==> src/rtl/i2c_target_regs.sv <==
// I2C target exposing a simple 8-bit register pointer interface.
// Bus pins are oversampled on clk; no clock stretching, SCL is never driven.
module i2c_target_regs #(
  parameter logic [6:0]  TARGET_ADDR = 7'h50,
  parameter int unsigned SYNC_STAGES = 2
) (
  input  logic       clk,
  input  logic       reset,
  input  logic       scl_in,
  input  logic       sda_in,
  output logic       sda_oe,
  output logic [7:0] reg_addr,
  output logic [7:0] reg_wdata,
  output logic       reg_wr,
  input  logic [7:0] reg_rdata,
  output logic       busy
);

  // Fewer than two synchronizer stages is never safe, so clamp.
  localparam int unsigned SYNC_N = (SYNC_STAGES < 2) ? 2 : SYNC_STAGES;

  typedef enum logic [2:0] {
    S_IDLE, S_ADDR, S_ADDR_ACK, S_WR_BYTE, S_WR_ACK, S_RD_BYTE, S_RD_ACK
  } state_t;

  logic [SYNC_N-1:0] r_scl_sync, r_sda_sync;
  logic              r_scl_d, r_sda_d;
  logic              w_scl, w_sda, w_scl_rise, w_scl_fall, w_start, w_stop;

  state_t     r_state, n_state;
  logic [7:0] r_shift, n_shift;
  logic [3:0] r_bitcnt, n_bitcnt;
  logic       r_sda_oe, n_sda_oe;
  logic       r_busy, n_busy;
  logic [7:0] r_ptr, n_ptr;
  logic [7:0] r_wdata, n_wdata;
  logic       r_wr, n_wr;
  logic       r_inc, n_inc;
  logic       r_rw, n_rw;
  logic       r_first, n_first;

  // Input synchronizers plus one delay flop for edge detection.
  always_ff @(posedge clk) begin
    if (reset) begin
      r_scl_sync <= '1;
      r_sda_sync <= '1;
      r_scl_d    <= 1'b1;
      r_sda_d    <= 1'b1;
    end else begin
      r_scl_sync <= {r_scl_sync[SYNC_N-2:0], scl_in};
      r_sda_sync <= {r_sda_sync[SYNC_N-2:0], sda_in};
      r_scl_d    <= w_scl;
      r_sda_d    <= w_sda;
    end
  end

  assign w_scl      = r_scl_sync[SYNC_N-1];
  assign w_sda      = r_sda_sync[SYNC_N-1];
  assign w_scl_rise = w_scl & ~r_scl_d;
  assign w_scl_fall = ~w_scl & r_scl_d;
  assign w_start    = w_scl & r_sda_d & ~w_sda;
  assign w_stop     = w_scl & ~r_sda_d & w_sda;

  // Protocol state and datapath registers.
  always_ff @(posedge clk) begin
    if (reset) begin
      r_state  <= S_IDLE;
      r_shift  <= '0;
      r_bitcnt <= '0;
      r_sda_oe <= 1'b0;
      r_busy   <= 1'b0;
      r_ptr    <= '0;
      r_wdata  <= '0;
      r_wr     <= 1'b0;
      r_inc    <= 1'b0;
      r_rw     <= 1'b0;
      r_first  <= 1'b0;
    end else begin
      r_state  <= n_state;
      r_shift  <= n_shift;
      r_bitcnt <= n_bitcnt;
      r_sda_oe <= n_sda_oe;
      r_busy   <= n_busy;
      r_ptr    <= n_ptr;
      r_wdata  <= n_wdata;
      r_wr     <= n_wr;
      r_inc    <= n_inc;
      r_rw     <= n_rw;
      r_first  <= n_first;
    end
  end

  // Next-state and output decode; START/STOP override any bus-bit activity.
  always_comb begin
    n_state  = r_state;
    n_shift  = r_shift;
    n_bitcnt = r_bitcnt;
    n_sda_oe = r_sda_oe;
    n_busy   = r_busy;
    n_ptr    = r_ptr;
    n_wdata  = r_wdata;
    n_wr     = 1'b0;
    n_inc    = 1'b0;
    n_rw     = r_rw;
    n_first  = r_first;

    // Pointer advances the clock after the write strobe so reg_addr is
    // stable for the whole strobe.
    if (r_inc) n_ptr = r_ptr + 8'd1;

    if (w_start) begin
      n_state  = S_ADDR;
      n_bitcnt = '0;
      n_sda_oe = 1'b0;
      n_busy   = 1'b0;
    end else if (w_stop) begin
      n_state  = S_IDLE;
      n_sda_oe = 1'b0;
      n_busy   = 1'b0;
    end else begin
      case (r_state)
        S_ADDR, S_WR_BYTE: begin
          if (w_scl_rise && r_bitcnt != 4'd8) begin
            n_shift  = {r_shift[6:0], w_sda};
            n_bitcnt = r_bitcnt + 4'd1;
          end else if (w_scl_fall && r_bitcnt == 4'd8) begin
            if (r_state == S_ADDR) begin
              if (r_shift[7:1] == TARGET_ADDR) begin
                n_sda_oe = 1'b1;
                n_busy   = 1'b1;
                n_rw     = r_shift[0];
                n_state  = S_ADDR_ACK;
              end else begin
                n_state = S_IDLE;
              end
            end else begin
              n_sda_oe = 1'b1;
              n_state  = S_WR_ACK;
              if (r_first) begin
                n_ptr = r_shift;
              end else begin
                n_wr    = 1'b1;
                n_wdata = r_shift;
                n_inc   = 1'b1;
              end
            end
          end
        end
        S_ADDR_ACK: begin
          if (w_scl_fall) begin
            n_bitcnt = '0;
            if (r_rw) begin
              n_shift  = reg_rdata;
              n_sda_oe = ~reg_rdata[7];
              n_state  = S_RD_BYTE;
            end else begin
              n_sda_oe = 1'b0;
              n_first  = 1'b1;
              n_state  = S_WR_BYTE;
            end
          end
        end
        S_WR_ACK: begin
          if (w_scl_fall) begin
            n_sda_oe = 1'b0;
            n_first  = 1'b0;
            n_bitcnt = '0;
            n_state  = S_WR_BYTE;
          end
        end
        S_RD_BYTE: begin
          if (w_scl_rise && r_bitcnt != 4'd8) begin
            n_bitcnt = r_bitcnt + 4'd1;
          end else if (w_scl_fall) begin
            if (r_bitcnt == 4'd8) begin
              n_sda_oe = 1'b0;
              n_state  = S_RD_ACK;
            end else begin
              n_sda_oe = ~r_shift[6];
              n_shift  = {r_shift[6:0], 1'b0};
            end
          end
        end
        S_RD_ACK: begin
          if (w_scl_rise) begin
            if (w_sda) begin
              n_state = S_IDLE;
              n_busy  = 1'b0;
            end else begin
              n_ptr = r_ptr + 8'd1;
            end
          end else if (w_scl_fall) begin
            n_shift  = reg_rdata;
            n_sda_oe = ~reg_rdata[7];
            n_bitcnt = '0;
            n_state  = S_RD_BYTE;
          end
        end
        default: ;
      endcase
    end
  end

  assign sda_oe    = r_sda_oe;
  assign busy      = r_busy;
  assign reg_addr  = r_ptr;
  assign reg_wdata = r_wdata;
  assign reg_wr    = r_wr;

endmodule

==> config.mk <==
export PLATFORM = ihp-sg13g2
export DESIGN_NAME = i2c_target_regs
export DESIGN_NICKNAME = d
export VERILOG_FILES = /design/src/rtl/i2c_target_regs.sv
export SDC_FILE = /design/constraint.sdc
export NUM_CORES = 1
export LEC_CHECK = 0
export ABC_AREA = 1
export BUFFER_PORTS_ARGS = -buffer_cell sg13g2_buf_2
export CORE_ASPECT_RATIO = 0.9
export CORE_UTILIZATION = 63
export DETAILED_ROUTE_END_ITERATION = 10
export HOLD_SLACK_MARGIN = 0.06
export PLACE_DENSITY = 0.92
export SETUP_SLACK_MARGIN = 0.5
export SKIP_CTS_REPAIR_TIMING = 1
export SYNTH_ARGS = -nofsm -noshare
export SYNTH_HDL_FRONTEND = slang
export SYNTH_SLANG_ARGS = --single-unit
==> constraint.sdc <==
create_clock -name clk -period 1.85 [get_ports clk]
set_input_delay 0.185 -clock clk [delete_from_list [all_inputs] [get_ports clk]]
set_output_delay 0.185 -clock clk [all_outputs]
set_load 0.1 [all_outputs]
; ---- Word-level counts from Yosys, hierarchy flattened
; Cells that the tools add are included.
[op_classes]
bitwise = 19
mux = 62
eq_ne = 39
addsub = 2
n_reduce_logical = 23
[op_table]
columns = operator, count
row1 = two-way mux 8 bit, 17
row2 = two-way mux 3 bit, 12
row3 = "!= test 2 bit, second input constant", 17
row4 = "!= test 4 bit, second input constant", 8
row5 = case mux 8 bit (4 select lines), 1
row6 = AND reduction 10 bit, 3
row7 = two-way mux 1 bit, 22
row8 = AND reduction 7 bit, 3
row9 = case mux 8 bit (2 select lines), 1
row10 = case mux 3 bit (5 select lines), 1
row11 = NOT 1 bit, 13
row12 = two-way mux 4 bit, 3
row13 = case mux 4 bit (3 select lines), 1
row14 = AND reduction 11 bit, 1
row15 = "!= test 5 bit, second input constant", 2
row16 = "equality test 3 bit, second input constant", 3
row17 = "!= test 3 bit, second input constant", 3
row18 = "adder 8 x 1 -> 8 bit, second input constant", 1
row19 = "equality test 7 bit, second input constant", 1
row20 = nonzero test 7 bit, 1
row21 = OR reduction 7 bit, 1
row22 = bitwise AND 1 bit, 6
row23 = "equality test 3 x 2 -> 1 bit, second input constant", 2
row24 = AND reduction 6 bit, 1
row25 = other kinds (15), 21
[totals]
register_bits = 42
input_bits = 12
word_cells = 160
output_inout_bits = 19

; ---- Depth between registers and ports, before layout
; Gate-level depths: netlist of the first run.
[logic_depth]
depth_word = 9
ltp_mapped = 11
ltp_nobuf = 11

; ---- Least setup slack after synthesis of the first run
; OpenSTA, ideal clock, no wires.
[synth_path]
path_kind = flip-flop to flip-flop
from = register r_ptr[0], in the netlist reg_addr[0]
to = register r_ptr[6], in the netlist reg_addr[6]
stages_incl_launch_ff = 10
required_ns = 1.733
path_slack_ns = 0.276
path_buffers = 0
t_arrival_ns = 1.456
cell_sequence = dfrbpq_1 -> nand3_1 -> nor3_1 -> nand2_1 -> xor2_1 -> a21oi_1 -> nand2_1 -> nand2_1 -> nand2_1 -> nand2_1
[synth_between]
elab_chain_cells = 9
word_cells_on_any_way = 11
[synth_lines]
columns = item, line
row1 = "start, declared", 35  ; logic [7:0] r_ptr, n_ptr;
row2 = "start signal, assigned", 84  ; r_ptr <= n_ptr;
row3 = adder 8 x 1 -> 8 bit (*), "109, 190"
row4 = two-way mux 8 bit, 109  ; if (r_inc) n_ptr = r_ptr + 8'd1;
row5 = two-way mux 8 bit, 139  ; if (r_first) begin
row6 = two-way mux 8 bit, 127  ; if (r_state == S_ADDR) begin
row7 = two-way mux 8 bit, 126  ; end else if (w_scl_fall && r_bitcnt == 4'd8) begin
row8 = two-way mux 8 bit, 123  ; if (w_scl_rise && r_bitcnt != 4'd8) begin
row9 = case mux 8 bit (2 select lines), 121  ; case (r_state)
row10 = two-way mux 8 bit, 116  ; end else if (w_stop) begin
row11 = two-way mux 8 bit (*), 111  ; if (w_start) begin
; Mark *: on every way between the ends. The rest lies on a longest branch, timed or not.
; A chain may end at the register's enable or synchronous reset.

; ---- Final worst setup path of the first run
[layout_path]
from = register r_state[1]
to = register r_shift[2]
[layout_between]
elab_chain_cells = 4
word_cells_on_any_way = 17
[layout_lines]
columns = item, line
row1 = "start, declared", 30  ; state_t r_state, n_state;
row2 = "start signal, assigned", 79  ; r_state <= n_state;
row3 = equality test 3 x 1 -> 1 bit or equality test 3 x 2 -> 1 bit (tied branches), 121
row4 = OR reduction 2 bit, 121
row5 = nonzero test 4 bit (no source line) or != test 2 bit (tied branches), n/a
row6 = AND reduction 11 bit (no source line), n/a
row7 = "end signal, assigned", 80  ; r_shift <= n_shift;
row8 = "end, declared", 31  ; logic [7:0] r_shift, n_shift;
; Parallel ways exist; a longest one is shown, timed or not.

==> results.md, run 1 <==
### Layout
• 0.00214 mm2 — area of combinational cells with multiple inputs
• 0.174 — fraction of layout instances using a drive strength above 1
• 0.00207 mm2 — sequential cell area
• sg13g2_a21oi_1 — leading cell type in the layout, fill and taps excluded
• 0 — Diodes inserted
• 22.2% — synthesis-to-finish area growth
• sg13g2_a21oi_1, sg13g2_inv_1, sg13g2_tiehi, sg13g2_nor2_1, sg13g2_o21ai_1 — most frequent cells in the layout
• 260 — count of filler cells inserted in the layout
• 455 — net total in the final layout
• 448 — Layout Cells excl Fill

### Logic synthesis
• 0.00451 mm2 — cell area after synthesis
• 13.6 um2 — Avg Synthesized Cell Area
• 1 — number of synthesis warnings
• 332 — Post-Synthesis Cells
• 0.456 — proportion of synthesized chip area in sequential cells
• 42 — flip-flop and latch count after synthesis
• 28 — distinct cell type count of the synthesized netlist

### Setup path
• flop — sort of element at the end of the critical path
• flop — Worst Setup Start Kind
• 7 — largest fanout on the critical path
• flop to flop — type of the setup path with the least slack
• 1.97 ns — Req. time, crit path
• 1.57 ns — data arrival time of the critical path

### Detailed routing
• 21.5 um — wire length per cell after detailed routing
• 2647 — via count of the routed design
• 899 um — routed length on Metal4
• 4820 um — Routed Metal2 length
• Metal5 — highest signal layer in the routed design
• 3890 um — amount of wire on Metal3 after detailed routing
• 5.91 — Vias/cell
• 0 — ANT nets after route
• 0 — DRC violation count after routing
• 9650 um — overall routed net length
• 168 — first-iteration detailed-routing DRC count
• 4 — first-pass detailed-route iteration total

### Global routing
• 0 — initial antenna violation count
• 0.0854 — overall global routing resource usage
• 14000 um — first-pass GRT wire length
• 2407 — number of global-route vias before repair
• 0 — total congestion overflow
• 9 — maximum number of pins on one net before global-route repair

### Status
• finished clean — status

### Timing
• 0.313 ns — transition time at the pin with the least slew margin
• 1.45 ns — post-route minimum period
• 0 — final hold violation count
• 0 — pins over their fanout limit
• 0 — total count of max-transition violations in the final report
• 0 ns — Sum Neg Setup Slack
• 0 — endpoints failing setup
• 0.690 GHz — highest attainable clock frequency
• 0.116 ns — final hold slack
• 0.00567 ns — Setup Skew
• 0.875 — worst relative slew slack
• 0.784 — final cycle utilization of the critical path
• 0.400 ns — slack of the critical path
• false — unrepaired setup endpoints after global routing

### Floorplanning
• 115 um — Die Span Y
• 124 um — floorplan die width
• 0.672 — Initial Utilization
• 0.00671 mm2 — total core area
• 0 — Well-Tap Cells
• 31 — number of top-level design ports
• 20 — floorplan row count
• 0.0143 mm2 — DIE AREA

### CTS
• 2 — buffers from clock root to sink, at most
• sg13g2_buf_4 — CTS Root Cell
• done — CTS tree
• 3 — Clock H-tree levels
• 0.24 ns — clock latency on the worst-skew pair
• 42 — clock sink total
• 0.04 ns — clock input transition at the sequential cells of the worst setup and hold paths
• 9 — number of buffers created by CTS

### Worst hold path
• primary input to flop — Hold Path Class

### Placement
• 6690 um — dpl hpwl
• 30 — number of input and output port buffers inserted
• 0.485 — placer's final routability congestion estimate
• 411 — post-placement cell count
• 0.391 ns — pre-CTS setup slack

### Power
• 423 mW/mm2 — total power per unit cell area
• 2.33 mW — post-layout total power
• 0.00603 V — Max IR drop VDD
• 108 nW — leakage power of the design

### Flow run
• 0 — max-cap check violation count

==> stage by stage <==
| stage | utilization | area (um2) |
|---|---|---|
| after CTS | 0.787 | 5290 |
| after global routing | 0.821 | 5510 |
| after detailed placement | 0.762 | 5110 |
| after floorplan | - | 4820 |
| after global placement | 0.762 | 5110 |
| final | 0.821 | 5510 |
==> kinds of logic (layout without fill, tap and decap cells) <==
group | count (synthesis) | count (layout) | share of synthesized area
other cells | 1 | 42 | 0.00161
buf+inv | 51 | 126 | 0.0740
flops | 42 | 42 | 0.456
compound gates | 95 | 95 | 0.194
xor+xnor | 6 | 6 | 0.0193
simple gates | 137 | 137 | 0.255
==> Yosys cell counts <==
cell type / count / share of area
sg13g2_dfrbpq_1: 42 / 0.46
sg13g2_nor2_2: 6 / 0.014
sg13g2_nor4_2: 1 / 0.0048
sg13g2_a22oi_1: 5 / 0.012
sg13g2_nand3b_1: 2 / 0.0056
sg13g2_nor3_1: 9 / 0.018
sg13g2_a21oi_1: 49 / 0.099
sg13g2_xnor2_1: 3 / 0.0097
sg13g2_buf_1: 3 / 0.0048
sg13g2_a21oi_2: 1 / 0.0032
sg13g2_tiehi: 1 / 0.0016
sg13g2_inv_2: 3 / 0.0048
sg13g2_and2_1: 3 / 0.0060
sg13g2_nand3_1: 11 / 0.022
sg13g2_buf_4: 1 / 0.0032
sg13g2_nand4_1: 3 / 0.0072
sg13g2_nor4_1: 1 / 0.0024
sg13g2_nor3_2: 2 / 0.0072
sg13g2_nand2_1: 38 / 0.061
sg13g2_nand2_2: 2 / 0.0048
sg13g2_xor2_1: 3 / 0.0097
sg13g2_o21ai_1: 40 / 0.080
sg13g2_nor2b_1: 4 / 0.0080
sg13g2_buf_8: 2 / 0.010
sg13g2_nor2_1: 47 / 0.076
sg13g2_nand2b_1: 7 / 0.014
sg13g2_inv_1: 42 / 0.051
sg13g2_and3_1: 1 / 0.0028
==> worst paths after layout <==
kind	start	to	slack, ns	cells past startpoint
max	r_state[1]	r_shift[2]	0.40	12
min	sda_in	r_sda_sync[0]	0.12	2
max reg2reg	r_state[1]	r_shift[2]	0.40	12
min reg2reg	r_sda_sync[0]	r_sda_sync[1]	0.27	1
==> sequential cells by signal, indices dropped and copies added (netlist names) <==
| name | cells |
|---|---|
| reg_addr | 8 |
| r_state | 3 |
| r_scl_sync | 2 |
| sda_oe | 1 |
| r_shift | 8 |
| r_inc | 1 |
| r_rw | 1 |
| r_scl_d | 1 |
| busy | 1 |
| reg_wdata | 8 |
| r_bitcnt | 4 |
| r_sda_sync | 2 |
| r_sda_d | 1 |
| r_first | 1 |
==> layout make-up <==
| cell class | count | share of cell area |
|---|---|---|
| multi-input cells | 238 | 0.388 |
| clock buffers | 10 | 0.0250 |
| inverters | 45 | 0.0471 |
| flip-flops and latches | 42 | 0.375 |
| repair buffers | 65 | 0.103 |
| clock inverters | 6 | 0.00592 |
| tie cells | 42 | 0.0553 |
==> power breakdown <==
group          switching [mW]  internal (mW)  total (mW)
Sequential             0.0434           1.29        1.34
Combinational           0.407          0.186       0.593
Clock                   0.210          0.194       0.404
Total                   0.661           1.67        2.33
==> per-layer routing <==
metal   GRT usage  vias up
Metal1          -     1318
Metal2      0.220     1168
Metal3      0.130      153
Metal4    0.00225        8
Metal5          0        -
==> worst max-delay path, stage by stage, from the launching register on <==
cell             delay [ns]
sg13g2_dfrbpq_2        0.22
sg13g2_inv_1           0.09
sg13g2_nor2_2          0.12
sg13g2_buf_8           0.10
sg13g2_inv_1           0.05
sg13g2_nor2_2          0.09
sg13g2_inv_1           0.09
sg13g2_o21ai_1         0.16
sg13g2_nor3_2          0.11
sg13g2_buf_2           0.10
sg13g2_buf_8           0.08
sg13g2_o21ai_1         0.09
sg13g2_a21oi_1         0.04
Power figures use the tool's default switching activity.
==> run 2: changes to the inputs <==
Settings changed: CORE_UTILIZATION 63 to 59, PLACE_DENSITY 0.92 to 0.87.
Clock period 1.85 ns to 1.43 ns, I/O delays scaled along.
==> results.md, run 2 (synthesized netlist as in run 1, its figures left out) <==
### Layout
• 0.298 — fraction of layout instances using a drive strength above 1, +0.124
• 265 — count of filler cells inserted in the layout, +1.9%
• sg13g2_buf_1, sg13g2_tiehi, sg13g2_o21ai_1, sg13g2_buf_2, sg13g2_nor2_1 — most frequent cells in the layout
• 37.7% — synthesis-to-finish area growth
• 497 — net total in the final layout, +9.2%
• sg13g2_buf_1 — leading cell type in the layout, fill and taps excluded
• 0.854 — utilization after layout, +0.0323
• 0 — Diodes inserted, unchanged

### Global routing
• 0 — total congestion overflow, unchanged
• 0.0893 — overall global routing resource usage, +0.00392
• 9 — maximum number of pins on one net before global-route repair, unchanged
• 0 — initial antenna violation count, unchanged
• 2493 — number of global-route vias before repair, +3.6%
• 0.131 — Global Route Metal3 Usage, +0.00103
• 0.000626 — Metal4 track demand over resource in global routing, -0.00162
• 14900 um — first-pass GRT wire length, +6.8%
• Metal2 — most congested layer reported by global routing
• 0.237 — GR Util Metal2, +0.0173

### Setup path
• sg13g2_dfrbpq_2 — crit path max-delay cell type
• flop — Worst Setup Start Kind
• 1.54 ns — Req. time, crit path, -0.43 ns
• r_bitcnt[0] — crit path launch
• r_bitcnt[0] — reg-to-reg startpoint
• nor2_2 > nand3_1 > buf_4 > nor2_2 > nand3_1 > inv_2 > a22oi_1 > o21ai_1 > nand2_1 > o21ai_1 — cell chain of the critical path
• reg_addr[2] — capture point of the worst reg-to-reg path
• flop to flop — type of the setup path with the least slack
• 10 — number of cells on the worst reg-to-reg path, -2
• flop — sort of element at the end of the critical path
• reg_addr[2] — endpoint of the worst setup timing path
• 0.20 ns — highest cell delay on the worst timing path, -0.02 ns
• 0.12 ns — setup slack of the worst register-to-register path, -0.28 ns
• 5 — largest fanout on the critical path, -2
• 1.42 ns — data arrival time of the critical path, -0.15 ns

### Floorplanning
• 0 — Well-Tap Cells, unchanged
• 118 um — Die Span Y, +2.3%
• 0.00728 mm2 — total core area, +8.4%
• 127 um — floorplan die width, +2.4%
• 21 — floorplan row count, +5.0%
• 0.620 — Initial Utilization, -0.0521
• 31 — number of top-level design ports, unchanged
• 0.0150 mm2 — DIE AREA, +4.8%

### Detailed routing
• 5570 um — Routed Metal2 length, +15%
• 23.1 um — wire length per cell after detailed routing, +7.5%
• 2938 — via count of the routed design, +11%
• 0 — ANT nets after route, unchanged
• 0 — DRC violation count after routing, unchanged
• 253 — first-iteration detailed-routing DRC count, +51%
• 4 — first-pass detailed-route iteration total, unchanged
• 4420 um — amount of wire on Metal3 after detailed routing, +13%
• 1340 um — routed length on Metal4, +49%
• 6.00 — Vias/cell, +1.5%
• 11300 um — overall routed net length, +18%

### Timing
• 0 — pins over their fanout limit, unchanged
• 0 — total count of max-transition violations in the final report, unchanged
• 0.121 ns — slack of the critical path, -0.279 ns
• 0.0999 ns — final hold slack, -0.0161 ns
• true — unrepaired setup endpoints after global routing
• 0.00740 ns — Setup Skew, +0.00172 ns
• 0.290 ns — transition time at the pin with the least slew margin, -0.0231 ns
• 0.764 GHz — highest attainable clock frequency, +11%
• 0.884 — worst relative slew slack, +0.00921
• 0 — final hold violation count, unchanged
• 1.31 ns — post-route minimum period, -0.141 ns
• 0 — endpoints failing setup, unchanged
• 0.915 — final cycle utilization of the critical path, +0.132
• 0 ns — Sum Neg Setup Slack, unchanged

### Power
• 519 mW/mm2 — total power per unit cell area, +23%
• 113 nW — leakage power of the design, +4.4%
• 0.00624 V — Max IR drop VDD, +3.5%
• 3.23 mW — post-layout total power, +38%

### CTS
• 0.24 ns — clock latency on the worst-skew pair, about the same
• 2 — buffers from clock root to sink, at most, unchanged
• sg13g2_buf_4 — CTS Root Cell
• done — CTS tree
• 3 — Clock H-tree levels, unchanged
• 42 — clock sink total, unchanged
• 0.05 ns — clock input transition at the sequential cells of the worst setup and hold paths, about the same
• 9 — number of buffers created by CTS, unchanged

### Worst hold path
• primary input to flop — Hold Path Class
• reset — start point of the worst min-delay path

### Placement
• 0.0800 ns — pre-CTS setup slack, -0.311 ns
• 0.474 — placer's final routability congestion estimate, -2.3%
• 30 — number of input and output port buffers inserted, unchanged
• 7200 um — dpl hpwl, +7.7%

### Status
• finished clean — status

### Flow run
• 0 — max-cap check violation count, unchanged

==> run 2: final cells by class <==
type,instances,area [um2],area share
tie cells,42,305,0.0491
multi-input cells,238,2320,0.374
clock buffers,10,138,0.0222
clock inverters,6,32.7,0.00526
flip-flops and latches,42,2080,0.335
repair buffers,107,1050,0.169
inverters,45,288,0.0464
==> run 2: worst min path at each step <==
stage / cells past startpoint / slack, ns / endpoint
after floorplan: 1 / 0.20 / r_state[0]
after global placement: 1 / 0.25 / r_sda_sync[1]
after detailed placement: 1 / 0.26 / r_scl_sync[1]
after CTS: 2 / 0.06 / r_sda_sync[0]
after global routing: 2 / 0.07 / r_first
final: 2 / 0.1 / r_first
==> run 2: metrics by stage <==
stage	area (um2)	instances
finish	6210	490
global route	6210	490
CTS	5530	438
detailed placement	5360	422
global placement	5360	422
floorplan	4950	373
==> run 2: power by group <==
group | switching [mW] | internal [mW] | total, mW
registers | 0.0574 | 1.68 | 1.73
clock network | 0.291 | 0.252 | 0.543
logic | 0.645 | 0.304 | 0.949
total | 0.993 | 2.23 | 3.23
==> run 2: metal layers <==
layer   part of all wire  vias up
Metal1                 -     1399
Metal2              0.49     1303
Metal3              0.39      228
Metal4              0.12        8
Metal5            0.0019        -
==> run 2: critical path: cells and delay by family, from the launching register on <==
family,cells,cell delay (ns)
flip-flops,1,0.20
AO/OA/AOI/OAI,3,0.21
AND/OR/NAND/NOR,5,0.53
buffers and inverters,2,0.24
==> run 3: changes to the inputs <==
==> constraint.sdc (replaced) <==
create_clock -name clk -period 1.43 [get_ports clk]
set_input_delay 0.286 -clock clk [delete_from_list [all_inputs] [get_ports clk]]
set_output_delay 0.286 -clock clk [all_outputs]
set_load 0.1 [all_outputs]
==> results.md, run 3 (synthesized netlist as in run 1, its figures left out) <==
### Layout
• sg13g2_buf_1 — leading cell type in the layout, fill and taps excluded
• sg13g2_buf_1, sg13g2_tiehi, sg13g2_o21ai_1, sg13g2_inv_1, sg13g2_a21oi_1 — most frequent cells in the layout
• 230 — count of filler cells inserted in the layout, -13%
• 0.301 — fraction of layout instances using a drive strength above 1, +0.00307
• 0 — Diodes inserted, unchanged
• 493 — net total in the final layout, -0.80%
• 40.8% — synthesis-to-finish area growth

### Detailed routing
• 2975 — via count of the routed design, +1.3%
• 5930 um — Routed Metal2 length, +6.5%
• 4 — first-pass detailed-route iteration total, unchanged
• Metal5 — highest signal layer in the routed design
• 6.13 — Vias/cell, +2.3%
• 1180 um — routed length on Metal4, -12%
• 23.9 um — wire length per cell after detailed routing, +3.4%
• 0 — DRC violation count after routing, unchanged
• 4480 um — amount of wire on Metal3 after detailed routing, +1.4%
• 0 — ANT nets after route, unchanged
• 312 — first-iteration detailed-routing DRC count, +23%
• 11600 um — overall routed net length, +2.3%

### Global routing
• 0.0844 — overall global routing resource usage, -0.00486
• 0 — total congestion overflow, unchanged
• 14300 um — first-pass GRT wire length, -4.5%
• 0 — initial antenna violation count, unchanged
• 2372 — number of global-route vias before repair, -4.9%
• 9 — maximum number of pins on one net before global-route repair, unchanged

### Flow run
• 0 — max-cap check violation count, unchanged

### Placement
• 30 — number of input and output port buffers inserted, unchanged
• 0.479 — placer's final routability congestion estimate, +1.0%
• 7090 um — dpl hpwl, -1.5%
• 0.0863 ns — pre-CTS setup slack, +0.00632 ns

### Power
• 0.0137 V — Max IR drop VDD, +120%
• 1.00 mW — Net Sw Power, +0.95%
• 0.533 — share of total power in sequential cells, -0.005
• 0.160 — power share of the clock group, -0.008
• 0.307 — proportion of total power due to net switching, -0.000720
• 0.307 — portion of total power attributed to combinational logic, +0.013
• 2.26 mW — internal portion of total power, +1.3%
• 514 mW/mm2 — total power per unit cell area, -1.0%
• 117 nW — leakage power of the design, +3.0%

### Worst hold path
• 2 — Min-Delay Path Depth, unchanged
• sda_in — start point of the worst min-delay path
• primary input to flop — Hold Path Class
• r_sda_sync[0] — endpoint of the worst hold-timing path

### Setup path
• buf_4 > nor2_2 > inv_1 > nor2_2 > inv_1 > o21ai_1 > nor3_2 > buf_8 > o21ai_1 > a21oi_2 — cell chain of the critical path
• flop — sort of element at the end of the critical path
• 0.21 ns — highest cell delay on the worst timing path, about the same
• 1.55 ns — Req. time, crit path, about the same
• 1.44 ns — data arrival time of the critical path, +0.02 ns
• 10 — number of cells on the worst reg-to-reg path, unchanged
• 0.10 ns — setup slack of the worst register-to-register path, -0.02 ns
• 4 — critical path buffer and inverter count, +2
• flop — Worst Setup Start Kind
• r_state[0] — reg-to-reg startpoint
• buffers and inverters — Largest delay share family, worst path
• flop to flop — type of the setup path with the least slack
• r_shift[3] — capture point of the worst reg-to-reg path
• sg13g2_dfrbpq_2 — crit path max-delay cell type
• r_state[0] — crit path launch
• 8 — largest fanout on the critical path, +3

### Timing
• 0.917 — worst relative slew slack, +0.0331
• 0.207 ns — transition time at the pin with the least slew margin, -0.0831 ns
• 0 — final hold violation count, unchanged
• 0.928 — final cycle utilization of the critical path, +0.0129
• 1.33 ns — post-route minimum period, +0.0185 ns
• 0 — endpoints failing setup, unchanged
• true — unrepaired setup endpoints after global routing
• 0.00904 ns — Setup Skew, +0.00164 ns
• 0 ns — Sum Neg Setup Slack, unchanged
• 0 — total count of max-transition violations in the final report, unchanged
• 0 — pins over their fanout limit, unchanged
• 0.102 ns — slack of the critical path, -0.0185 ns
• 0.753 GHz — highest attainable clock frequency, -1.4%

### Floorplanning
• 21 — floorplan row count, unchanged
• 0 — Well-Tap Cells, unchanged
• 0.620 — Initial Utilization, unchanged
• 0.00728 mm2 — total core area, unchanged
• 127 um — floorplan die width, unchanged
• 31 — number of top-level design ports, unchanged
• 118 um — Die Span Y, unchanged
• 0.0150 mm2 — DIE AREA, unchanged

### CTS
• 2 — buffers from clock root to sink, at most, unchanged
• 0.05 ns — clock input transition at the sequential cells of the worst setup and hold paths, about the same
• 0.24 ns — clock latency on the worst-skew pair, about the same
• 42 — clock sink total, unchanged
• done — CTS tree
• 3 — Clock H-tree levels, unchanged
• sg13g2_buf_4 — CTS Root Cell
• 9 — number of buffers created by CTS, unchanged

### Status
• finished clean — status

==> run 3: cell count changes in the layout (fill, tap and decap cells not counted), moves of 3 or more <==
cell	previous run	this run
sg13g2_buf_2	38	20
sg13g2_buf_4	11	19
sg13g2_buf_8	8	15
sg13g2_nor2_1	35	30
sg13g2_nor2_2	18	23
sg13g2_inv_2	15	11
sg13g2_nand2_1	27	31
sg13g2_nand2_2	13	9
sg13g2_inv_4	3	6
==> run 3: cell type report <==
class	instances	area [um2]	area share
Clock buffer	9	131	0.0206
Clock inverter	6	32.7	0.00514
Inverter	45	298	0.0469
Multi-Input combinational cell	238	2320	0.366
Sequential cell	42	2080	0.328
Tie cell	42	305	0.0480
Timing Repair Buffer	103	1180	0.185
==> run 3: power by group through the flow <==
stage / clock network [mW] / registers [mW] / logic (mW)
after floorplan: 0 / 1.79 / 0.495
after global placement: 0 / 1.76 / 0.664
after detailed placement: 0 / 1.76 / 0.683
after CTS: 0.522 / 1.74 / 0.684
after global routing: 0.569 / 1.75 / 1.06
final: 0.522 / 1.74 / 1.00
==> run 3: how the worst max path moves through the flow <==
stage                       end  slack, ns  cells past startpoint
finish               r_shift[3]       0.10                     10
global route         r_shift[3]       0.03                     10
CTS                  r_shift[5]       0.07                      8
detailed placement   r_shift[5]       0.09                      8
global placement     r_shift[5]       0.15                      9
floorplan           reg_addr[6]       0.14                      9
==> run 3: per-layer routing <==
layer,vias to the layer above,global-route usage
Metal5,-,0
Metal4,6,0
Metal3,234,0.131
Metal2,1345,0.217
Metal1,1390,-
==> run 3: stage by stage <==
stage | util | hold slack [ns] | instances | instance area [um2] | power, mW
5_1_grt | 0.873 | 0.195 | 485 | 6350 | 3.38
6_report | 0.873 | 0.212 | 485 | 6350 | 3.26
3_5_place_dp | 0.731 | 0.261 | 417 | 5320 | 2.44
4_1_cts | 0.754 | 0.205 | 432 | 5490 | 2.95
2_1_floorplan | - | 0.253 | 373 | 4950 | 2.28
3_3_place_gp | 0.731 | 0.261 | 417 | 5320 | 2.42
==> run 3: worst register-to-register path: stages, from the launching register on <==
cell,delay [ns]
sg13g2_dfrbpq_2,0.21
sg13g2_buf_4,0.08
sg13g2_nor2_2,0.13
sg13g2_inv_1,0.07
sg13g2_nor2_2,0.10
sg13g2_inv_1,0.09
sg13g2_o21ai_1,0.15
sg13g2_nor3_2,0.10
sg13g2_buf_8,0.10
sg13g2_o21ai_1,0.12
sg13g2_a21oi_2,0.05
